<file path="src/rtl/png_chunk_chk_pkg.sv">
// Shared constants, parser state encoding and the byte-wise CRC-32 step used by png_chunk_chk.
package png_chunk_chk_pkg;

  typedef enum logic [2:0] {
    StSig,
    StLen,
    StType,
    StData,
    StCrc,
    StErr,
    StDone
  } state_e;

  localparam logic [63:0] PNG_SIG   = 64'h8950_4E47_0D0A_1A0A;
  localparam logic [31:0] TYPE_IEND = 32'h4945_4E44;
  localparam logic [31:0] CRC_INIT  = 32'hFFFF_FFFF;
  localparam logic [31:0] CRC_POLY  = 32'hEDB8_8320;

  // Byte idx of the signature, idx 0 is the first byte on the wire.
  function automatic logic [7:0] sig_byte(input logic [2:0] idx);
    int unsigned sh;
    sh = 32'd8 * (32'd7 - 32'(idx));
    return PNG_SIG[sh +: 8];
  endfunction

  // Reflected CRC-32 over one byte, LSB first; register holds the un-inverted remainder.
  function automatic logic [31:0] crc32_byte(input logic [31:0] crc, input logic [7:0] data);
    logic [31:0] c;
    c = crc ^ {24'h0, data};
    for (int i = 0; i < 8; i++) begin
      c = c[0] ? ((c >> 1) ^ CRC_POLY) : (c >> 1);
    end
    return c;
  endfunction

endpackage

</file>
<file path="src/rtl/png_crc32.sv">
// Byte-wise CRC-32 engine: init has priority over a coincident data byte.
module png_crc32
  import png_chunk_chk_pkg::*;
(
  input  logic        clk,
  input  logic        rstn,
  input  logic        i_crc_init,
  input  logic [7:0]  i_data_in,
  input  logic        i_data_in_vld,
  output logic [31:0] o_crc_out
);

  logic [31:0] r_crc;

  always_ff @(posedge clk or negedge rstn) begin
    if (!rstn) begin
      r_crc <= CRC_INIT;
    end else if (i_crc_init) begin
      r_crc <= CRC_INIT;
    end else if (i_data_in_vld) begin
      r_crc <= crc32_byte(r_crc, i_data_in);
    end
  end

  assign o_crc_out = r_crc;

endmodule

</file>
<file path="config.mk">
export PLATFORM = asap7
export DESIGN_NAME = png_crc32
export DESIGN_NICKNAME = d
export VERILOG_FILES = /design/src/rtl/png_chunk_chk_pkg.sv /design/src/rtl/png_crc32.sv
export SDC_FILE = /design/constraint.sdc
export NUM_CORES = 1
export LEC_CHECK = 0
export BUFFER_PORTS_ARGS = -buffer_cell BUFx2_ASAP7_75t_R
export CAP_MARGIN = 20
export CORE_MARGIN = 0.5
export CORE_UTILIZATION = 61
export CORNER = WC
export DETAILED_ROUTE_END_ITERATION = 10
export PLACE_DENSITY_LB_ADDON = 0.1
export SYNTH_ARGS = -nofsm -noshare
export SYNTH_HDL_FRONTEND = slang
export SYNTH_SLANG_ARGS = --single-unit
</file>
<file path="constraint.sdc">
# times in ps, capacitances in fF
create_clock -name clk -period 1050 [get_ports clk]
set_clock_uncertainty 10 [all_clocks]
set_input_delay 52.5 -clock clk [delete_from_list [all_inputs] [get_ports clk]]
set_output_delay 52.5 -clock clk [all_outputs]
set_load 0.5 [all_outputs]
</file>
==> flow_summary.ini, run 1 <==
[timing]
hold_viol = 0
tns_ps = 0
min_period_over_period = 0.4662
maxSlewHeadroom = 0.4336
slew_violations = 0
worst_pin_slew_ps = 181.3
fin_crit_ps = 489.5
rsz0062_at_grt = no
finalSetupViolCount = 0
fmax_mhz = 2043

[place]
placed_area_um2 = 38.21
gp_congestion = 0.5109
dp_hpwl_um = 398.2
port-buffer-count = 43

[synthesis]
synth_cell_types = 14
synthTopCellsByCount = XNOR2x2 (58), DFFASRHQNx1 (32), INVx1 (32), AOI22x1 (18), NAND2x1 (18)
synth_top_area_cell = DFFASRHQNx1
yosys.area.top_type_share = 0.3741
syn_inst = 207
ys_seq_elements = 32
synth.area.top_cells = DFFASRHQNx1 (37%), XNOR2x2 (29%), AOI22x1 (8.1%)
yosysSeqAreaShare = 0.3741
synthArstFlopShare = 1.000
avgSynthCellArea_um2 = 0.1566
ys.flop_type = DFFASRHQNx1
synthesis.area_um2 = 32.43
synth.most_common_cell = XNOR2x2
yosys_warnings = 1

[final_layout]
diodes = 0
drive_gt1_frac = 0.4231
final_area_um2 = 38.93
syn2layout_area_growth_pct = 20.05
largest_register_ffs = 32
layout.nets = 298
fin_util = 0.7664

[job]
drv_cap = 0

[clocking]
path_clk_slew_ps = 47
cts_buffer_depth = 2
cts.sinks = 32
numCtsBuffers = 5
postCtsSetupBuffers = 0
cts_tree = done
clk-insertion-delay-late_ps = 76
root_buffer = BUFx2
h-tree-depth = 2

[floorplan]
die_w_um = 8.290
die_area_um2 = 68.72
io_pins = 44
initial_core_util = 0.6383
core_um2 = 50.80
rows = 26
die_h_um = 8.290

[grt]
grt_overflow = 0
grt.total_usage = 0.1015
grt_pass1_vias = 1839
grt_start_max_net_pins = 22
grt_pass1_wl_um = 862

[routing]
wl_per_cell_um = 1.550
vias_per_cell = 5.769
first_pass_iters = 2
num_vias = 1950
drt_iter0_drc = 24
route.final.wire_length_um = 524
drtAntennaViolNets = 0
drc_errors = 0

[power]
power_density_mw_per_mm2 = 6704
internal_power_w = 0.0001654
p_switching_w = 0.00009525
finalPower_w = 0.0002610
clkPwrFrac = 0.064
p_seq_frac = 0.208
share_comb_of_total_power = 0.727
switching_share = 0.3650
p_leak_nw = 337.7
peakVddDrop_v = 0.001926

[worst_setup_path]
crit_chain = XNOR2x1, XNOR2x2, XNOR2x1, XNOR2x1, XOR2x1, AOI22x1
path_common_cell = XNOR2x1
critPathKind = flip-flop to flip-flop
critPathArrivalTime_ps = 519
crit_required_ps = 1079
cpPeakStageDelay_ps = 119
start_kind = flip-flop
cp-end-kind = flip-flop
worst_path_max_delay_cell = DFFASRHQNx1
critPathMaxFanout = 7

[min_path]
min_path_type = primary input to async pin

[run_status]
outcome = finished, final reports clean
## placed cells by master (no fill, tap or decap)
cell type	n
XNOR2x2	58
BUFx2	53
INVx1	32
DFFASRHQNx1	32
TIEHIx1	32
NAND2x1	18
AOI22x1	18
AO21x1	14
XNOR2x1	11
NOR2x1	7
OR2x2	5
XOR2x2	3
INVx2	1
XOR2x1	1
BUFx10	1
## worst max-delay path: cells and delay by family (launching register included)
family / cells / cell delay, ps
AOI/OAI and AO/OA: 1 / 23
DFF: 1 / 119
xor gates and xnor gates: 5 / 302
## path summary, 6_finish.rpt
kind                          startpoint             to  slack (ps)  cells past startpoint
setup / recovery            o_crc_out[4]  o_crc_out[24]         561                      6
hold / removal                      rstn   o_crc_out[1]          14                      2
setup reg to reg            o_crc_out[4]  o_crc_out[24]         561                      6
hold reg to reg            o_crc_out[10]  o_crc_out[10]          73                      1
max in group asynchronous           rstn  o_crc_out[19]         822                      3
min in group clk              i_crc_init  o_crc_out[30]          23                      2
## cell families (layout without fill, tap and decap cells)
group	Yosys count	after routing	share of synthesized area
xor+xnor	73	73	0.3665
buf+inv	39	87	0.05845
compound gates	32	32	0.1187
flops	32	32	0.3741
simple gates	30	30	0.08094
other cells	1	32	0.001349
## metrics by stage
| stage | cells | worst slack [ps] | hold slack, ps |
|---|---|---|---|
| after floorplan | 238 | 592.7 | -0.3424 |
| after global placement | 330 | 578.3 | 72.90 |
| after detailed placement | 330 | 565.2 | 73.77 |
| after CTS | 338 | 559.5 | 14.69 |
| after global routing | 338 | 543.8 | 11.42 |
| final | 338 | 560.5 | 13.60 |
## power groups by stage
stage | Combinational, W | Sequential (W) | Clock, W
after floorplan | 0.000167 | 0.0000537 | 0
after global placement | 0.000190 | 0.0000551 | 0
after detailed placement | 0.000190 | 0.0000552 | 0
after CTS | 0.000191 | 0.0000544 | 0.0000169
after global routing | 0.000198 | 0.0000551 | 0.0000179
final | 0.000190 | 0.0000543 | 0.0000168
## repair_timing
action,in CTS,in global routing
resized for setup,0,0
hold buffers,1,0
hold endpoints to repair,14,0
## layer usage
metal  part of all wire  wire, um  track usage  vias to the layer above
M7                    0         0            0                        -
M4                0.080        42      0.02875                       27
M6                    0         0            0                        0
M3                 0.51       268       0.1998                      111
M5                0.036        19      0.03391                        0
M1                    -         -            -                      736
M2                 0.37       194       0.2357                     1076
## layout make-up
type	count	area, um^2
timing repair buffer	47	3.426
multi-input combinational	135	18.36
inverter	33	1.458
sequential	32	12.13
tie	32	1.400
fill	277	11.87
clock buffer	7	0.6415
tap	52	1.516
No activity file was read; power rests on OpenSTA's default activity.
==> run 2: changes to the inputs <==
Settings changed: CORE_UTILIZATION 61 to 57.
Clock period 1050 ps to 460 ps, I/O delays scaled along.
==> run 2 against run 1 <==
  * Via count increased by 5.3%
  * Global-route usage grew 0.32 points
  * Critical path depth is 1 higher
  * Combinational power grew 140%
  * Clock power grew 130%
  * First-iteration DRC count decreased by 79%
  * Register-to-register slack got worse by 550 ps
  * Final cell count increased by 8.3%
  * Sequential power grew 120%
  * Non-clock buffer count is 25 higher
  * Final area is 5.0% higher
==> flow_summary.ini, run 2 (same netlist as run 1, synthesis figures left out) <==
[routing]
drc_errors = 0
drtAntennaViolNets = 0
vias_per_cell = 5.609
route.final.wire_length_um = 554
num_vias = 2053
first_pass_iters = 2
wl_per_cell_um = 1.514
drt_iter0_drc = 5

[floorplan]
core_um2 = 54.33
die_w_um = 8.542
die_area_um2 = 72.97
rows = 27
initial_core_util = 0.5969
io_pins = 44
die_h_um = 8.542

[timing]
finalSetupViolCount = 0
slew_violations = 0
worst_pin_slew_ps = 181.0
fin_crit_ps = 450.7
hold_viol = 0
tns_ps = 0
maxSlewHeadroom = 0.4344
hold-worst-slack_ps = 18.56
fmax_mhz = 2219
min_period_over_period = 0.9798
rsz0062_at_grt = no

[worst_setup_path]
crit_required_ps = 498
crit_buf_inv = 1
critPathKind = flip-flop to flip-flop
cp-end-kind = flip-flop
path_common_cell = XNOR2x2
start_kind = flip-flop
critPathArrivalTime_ps = 489
critPathMaxFanout = 5
cpPeakStageDelay_ps = 100
worst_path_max_delay_cell = DFFASRHQNx1
critPathTopFamily = XOR/XNOR gates
crit_chain = XNOR2x2, XNOR2x1, BUFx2, XNOR2x2, XNOR2x2, NAND2x1, AO21x1

[final_layout]
layout.nets = 323
final_cell_mix = BUFx2 (77), XNOR2x2 (58), INVx1 (32), DFFASRHQNx1 (32), TIEHIx1 (32)
diodes = 0
largest_register_ffs = 32
drive_gt1_frac = 0.4712
seq_area_um2 = 12.13
fill_cells = 293
final_common_cell = BUFx2
syn2layout_area_growth_pct = 26.08
multi_input_area_um2 = 18.36

[power]
share_comb_of_total_power = 0.740
p_switching_w = 0.0002217
power_density_mw_per_mm2 = 15030
clkPwrFrac = 0.063
switching_share = 0.3609
p_leak_nw = 367.6
internal_power_w = 0.0003923
peakVddDrop_v = 0.004757
p_seq_frac = 0.197

[grt]
grt_pass1_wl_um = 915
grt_pass1_vias = 1962
grt.total_usage = 0.1047
grt_start_max_net_pins = 20
grt_overflow = 0

[clocking]
numCtsBuffers = 5
h-tree-depth = 2
post_cts_resize_count = 0
cts.sinks = 32
clk-insertion-delay-late_ps = 74
cts_buffer_depth = 2
path_clk_slew_ps = 46
root_buffer = BUFx2
cts_tree = done

[place]
gp_congestion = 0.5138
dp_hpwl_um = 426.3
port-buffer-count = 43

[min_path]
min_path_type = primary input to flip-flop

[job]
drv_cap = 0

[run_status]
outcome = finished, final reports clean
==> run 2: changes by cell type in the layout (fill, tap and decap cells not counted) <==
cell | previous run | this run
BUFx10 | 1 | 0
BUFx3 | 0 | 2
BUFx2 | 53 | 77
BUFx8 | 0 | 1
==> run 2: routing by layer <==
metal / routed length (um) / global-route usage / up-vias
M7: 0 / 0 / -
M6: 0 / 0 / 0
M5: 22 / 0.03591 / 2
M4: 36 / 0.01957 / 28
M3: 279 / 0.2099 / 118
M2: 216 / 0.2463 / 1120
M1: - / - / 785
==> run 2: repair_timing <==
action	4_1_cts	5_1_grt
setup buffers	0	6
endpoints found under the hold margin	27	4
hold buffers	3	1
setup endpoints to repair	0	1
==> run 2: power groups by stage <==
stage	clock network, W	logic [W]	registers, W
global placement	0	0.000449	0.000123
detailed placement	0	0.000450	0.000123
global route	0.0000409	0.000474	0.000123
finish	0.0000387	0.000455	0.000121
CTS	0.0000392	0.000453	0.000121
floorplan	0	0.000382	0.000122
==> run 2: layout make-up <==
| type | count | share of cell area |
|---|---|---|
| Tie cell | 32 | 0.03424 |
| Inverter | 33 | 0.03566 |
| Tap cell | 54 | 0.03852 |
| Multi-Input combinational cell | 135 | 0.4490 |
| Timing Repair Buffer | 72 | 0.1291 |
| Clock buffer | 8 | 0.01676 |
| Sequential cell | 32 | 0.2967 |
==> run 2: through the flow <==
step	power [W]	std cells	worst slack [ps]	instance area, um^2	utilization
finish	0.0006144	366	9.281	40.88	0.7526
global route	0.0006375	366	0.08987	40.88	0.7526
CTS	0.0006129	359	8.808	40.36	0.7429
detailed placement	0.0005733	348	16.98	39.45	0.7262
global placement	0.0005716	348	20.98	39.45	0.7262
floorplan	0.0005044	238	2.734	33.78	-
==> run 2: tightest hold or removal path: stages <==
cell    delay [ps]
BUFx2           23
BUFx2           49
AO21x1          36
==> run 2: worst paths after layout <==
| path | slack [ps] | depth (start not counted) | end | from |
|---|---|---|---|---|
| worst max-delay path | 9 | 7 | o_crc_out[4] | o_crc_out[6] |
| worst min-delay path | 19 | 3 | o_crc_out[30] | i_crc_init |
| worst max register to register | 9 | 7 | o_crc_out[4] | o_crc_out[6] |
| worst min register to register | 73 | 1 | o_crc_out[10] | o_crc_out[10] |
| max in group asynchronous | 346 | 4 | o_crc_out[27] | rstn |
| min in group asynchronous | 24 | 4 | o_crc_out[20] | rstn |
==> run 3: changes to the inputs <==
Settings changed: CORE_MARGIN 0.5 to not set, CORE_UTILIZATION 57 to 50.
==> run 3 against run 2 <==
  * Utilization is 10 points lower
  * Sequential share of layout area up 0.096 points
  * Register-to-register slack better by 4 ps
  * Die area rose by 39%
  * Clock power is 26% lower
  * Worst hold slack got worse by 15 ps
  * Largest power group unchanged
==> flow_summary.ini, run 3 (same netlist as run 1, synthesis figures left out) <==
[run_status]
outcome = finished, final reports clean

[worst_setup_path]
start_kind = flip-flop
crit_chain = XNOR2x2, XNOR2x1, XNOR2x2, XNOR2x1, XNOR2x1, AOI22x1
worst_path_max_delay_cell = DFFASRHQNx1
rrSetupSlack_ps = 13
critPathMaxFanout = 5
cpPeakStageDelay_ps = 104
critPathArrivalTime_ps = 477
path_common_cell = XNOR2x1
crit_required_ps = 489
critPathKind = flip-flop to flip-flop
cp-end-kind = flip-flop
critPathTopFamily = XOR/XNOR gates
crit_buf_inv = 0

[clocking]
numCtsBuffers = 5
h-tree-depth = 2
post_cts_resize_count = 0
clk-insertion-delay-late_ps = 74
cts_tree = done
cts_buffer_depth = 2
root_buffer = BUFx2
cts.sinks = 32
path_clk_slew_ps = 42

[power]
p_switching_w = 0.0002229
internal_power_w = 0.0003872
power_density_mw_per_mm2 = 14980
switching_share = 0.3651
peakVddDrop_v = 0.004281
clkPwrFrac = 0.047
share_comb_of_total_power = 0.755
p_seq_frac = 0.198
finalPower_w = 0.0006105
p_leak_nw = 363.4

[floorplan]
core_um2 = 62.58
die_h_um = 10.05
rows = 29
die_area_um2 = 101.1
io_pins = 44
initial_core_util = 0.5182
die_w_um = 10.05

[grt]
grt_start_max_net_pins = 19
grt_pass1_wl_um = 962
grt_overflow = 0
grt_pass1_vias = 2011
grt.total_usage = 0.07660

[timing]
hold-worst-slack_ps = 3.956
maxSlewHeadroom = 0.4367
fin_crit_ps = 447.2
fmax_mhz = 2236
hold_viol = 0
setup_ws_ps = 12.84
tns_ps = 0
worst_pin_slew_ps = 180.3
rsz0062_at_grt = no
min_period_over_period = 0.9721
finalSetupViolCount = 0
slew_violations = 0

[place]
dp_hpwl_um = 465.3
post-place-ws_ps = 9.225
gp_congestion = 0.5371
port-buffer-count = 43

[job]
drv_cap = 0

[routing]
num_vias = 2054
drc_errors = 0
drt_iter0_drc = 28
first_pass_iters = 2
drtAntennaViolNets = 0
route.final.wire_length_um = 604
vias_per_cell = 5.582
wl_per_cell_um = 1.641

[final_layout]
syn2layout_area_growth_pct = 25.67
drive_gt1_frac = 0.4677
fill_cells = 370
diodes = 0
final_common_cell = BUFx2
largest_register_ffs = 32
final_cell_mix = BUFx2 (76), XNOR2x2 (58), INVx1 (32), DFFASRHQNx1 (32), TIEHIx1 (32)
layout.nets = 324
fin_util = 0.6512

[min_path]
min_path_type = primary input to async pin
[run 3: cell count changes in the layout (fill, tap and decap cells not counted)]
| cell | delta |
|---|---|
| BUFx2 | -1 |
| BUFx8 | -1 |
[run 3: worst reg2reg max path, stage delays in order, from the launching register on]
cell and delay (ps):
DFFASRHQNx1 104, XNOR2x2 64, XNOR2x1 55, XNOR2x2 74
XNOR2x1 44, XNOR2x1 39, AOI22x1 24
[run 3: layer usage]
layer | up-vias | GRT usage | routed length (um)
M1 | 784 | - | -
M2 | 1155 | 0.1617 | 225
M3 | 88 | 0.1581 | 309
M4 | 27 | 0.02816 | 47
M5 | 0 | 0.02511 | 21
M6 | 0 | 0 | 0
M7 | - | 0 | 0
[run 3: through the flow]
stage          cell area [um^2]  cells
3_5_place_dp              39.64    353
2_1_floorplan             33.78    238
3_3_place_gp              39.64    353
4_1_cts                   40.23    361
6_report                  40.75    368
5_1_grt                   40.75    368
[run 3: worst paths after layout]
| path | start | depth (start not counted) | to |
|---|---|---|---|
| hold / removal | rstn | 3 | o_crc_out[5] |
| min in group clk | i_crc_init | 3 | o_crc_out[23] |
| hold reg to reg | o_crc_out[21] | 1 | o_crc_out[21] |
| setup / recovery | o_crc_out[2] | 6 | o_crc_out[22] |
| max in group asynchronous | rstn | 3 | o_crc_out[9] |
| setup reg to reg | o_crc_out[2] | 6 | o_crc_out[22] |
[run 3: power groups by stage]
stage / registers (W) / clock network [W] / logic (W)
global route: 0.000123 / 0.0000311 / 0.000482
floorplan: 0.000122 / 0 / 0.000382
CTS: 0.000121 / 0.0000287 / 0.000455
detailed placement: 0.000123 / 0 / 0.000452
global placement: 0.000123 / 0 / 0.000450
finish: 0.000121 / 0.0000287 / 0.000461
[run 3: area by class of cell]
type / instances / area (um^2) / area share
clock buffer: 5 / 0.3645 / 0.008945
multi-input combinational: 135 / 18.36 / 0.4504
tie: 32 / 1.400 / 0.03435
sequential: 32 / 12.13 / 0.2977
timing repair buffer: 73 / 5.351 / 0.1313
tap: 58 / 1.691 / 0.04150
inverter: 33 / 1.458 / 0.03578
[run 3: timing repair]
item	4_1_cts	5_1_grt
endpoints found under the hold margin	24	1
setup buffers	0	6
hold buffers	3	1
setup endpoints to repair	0	2
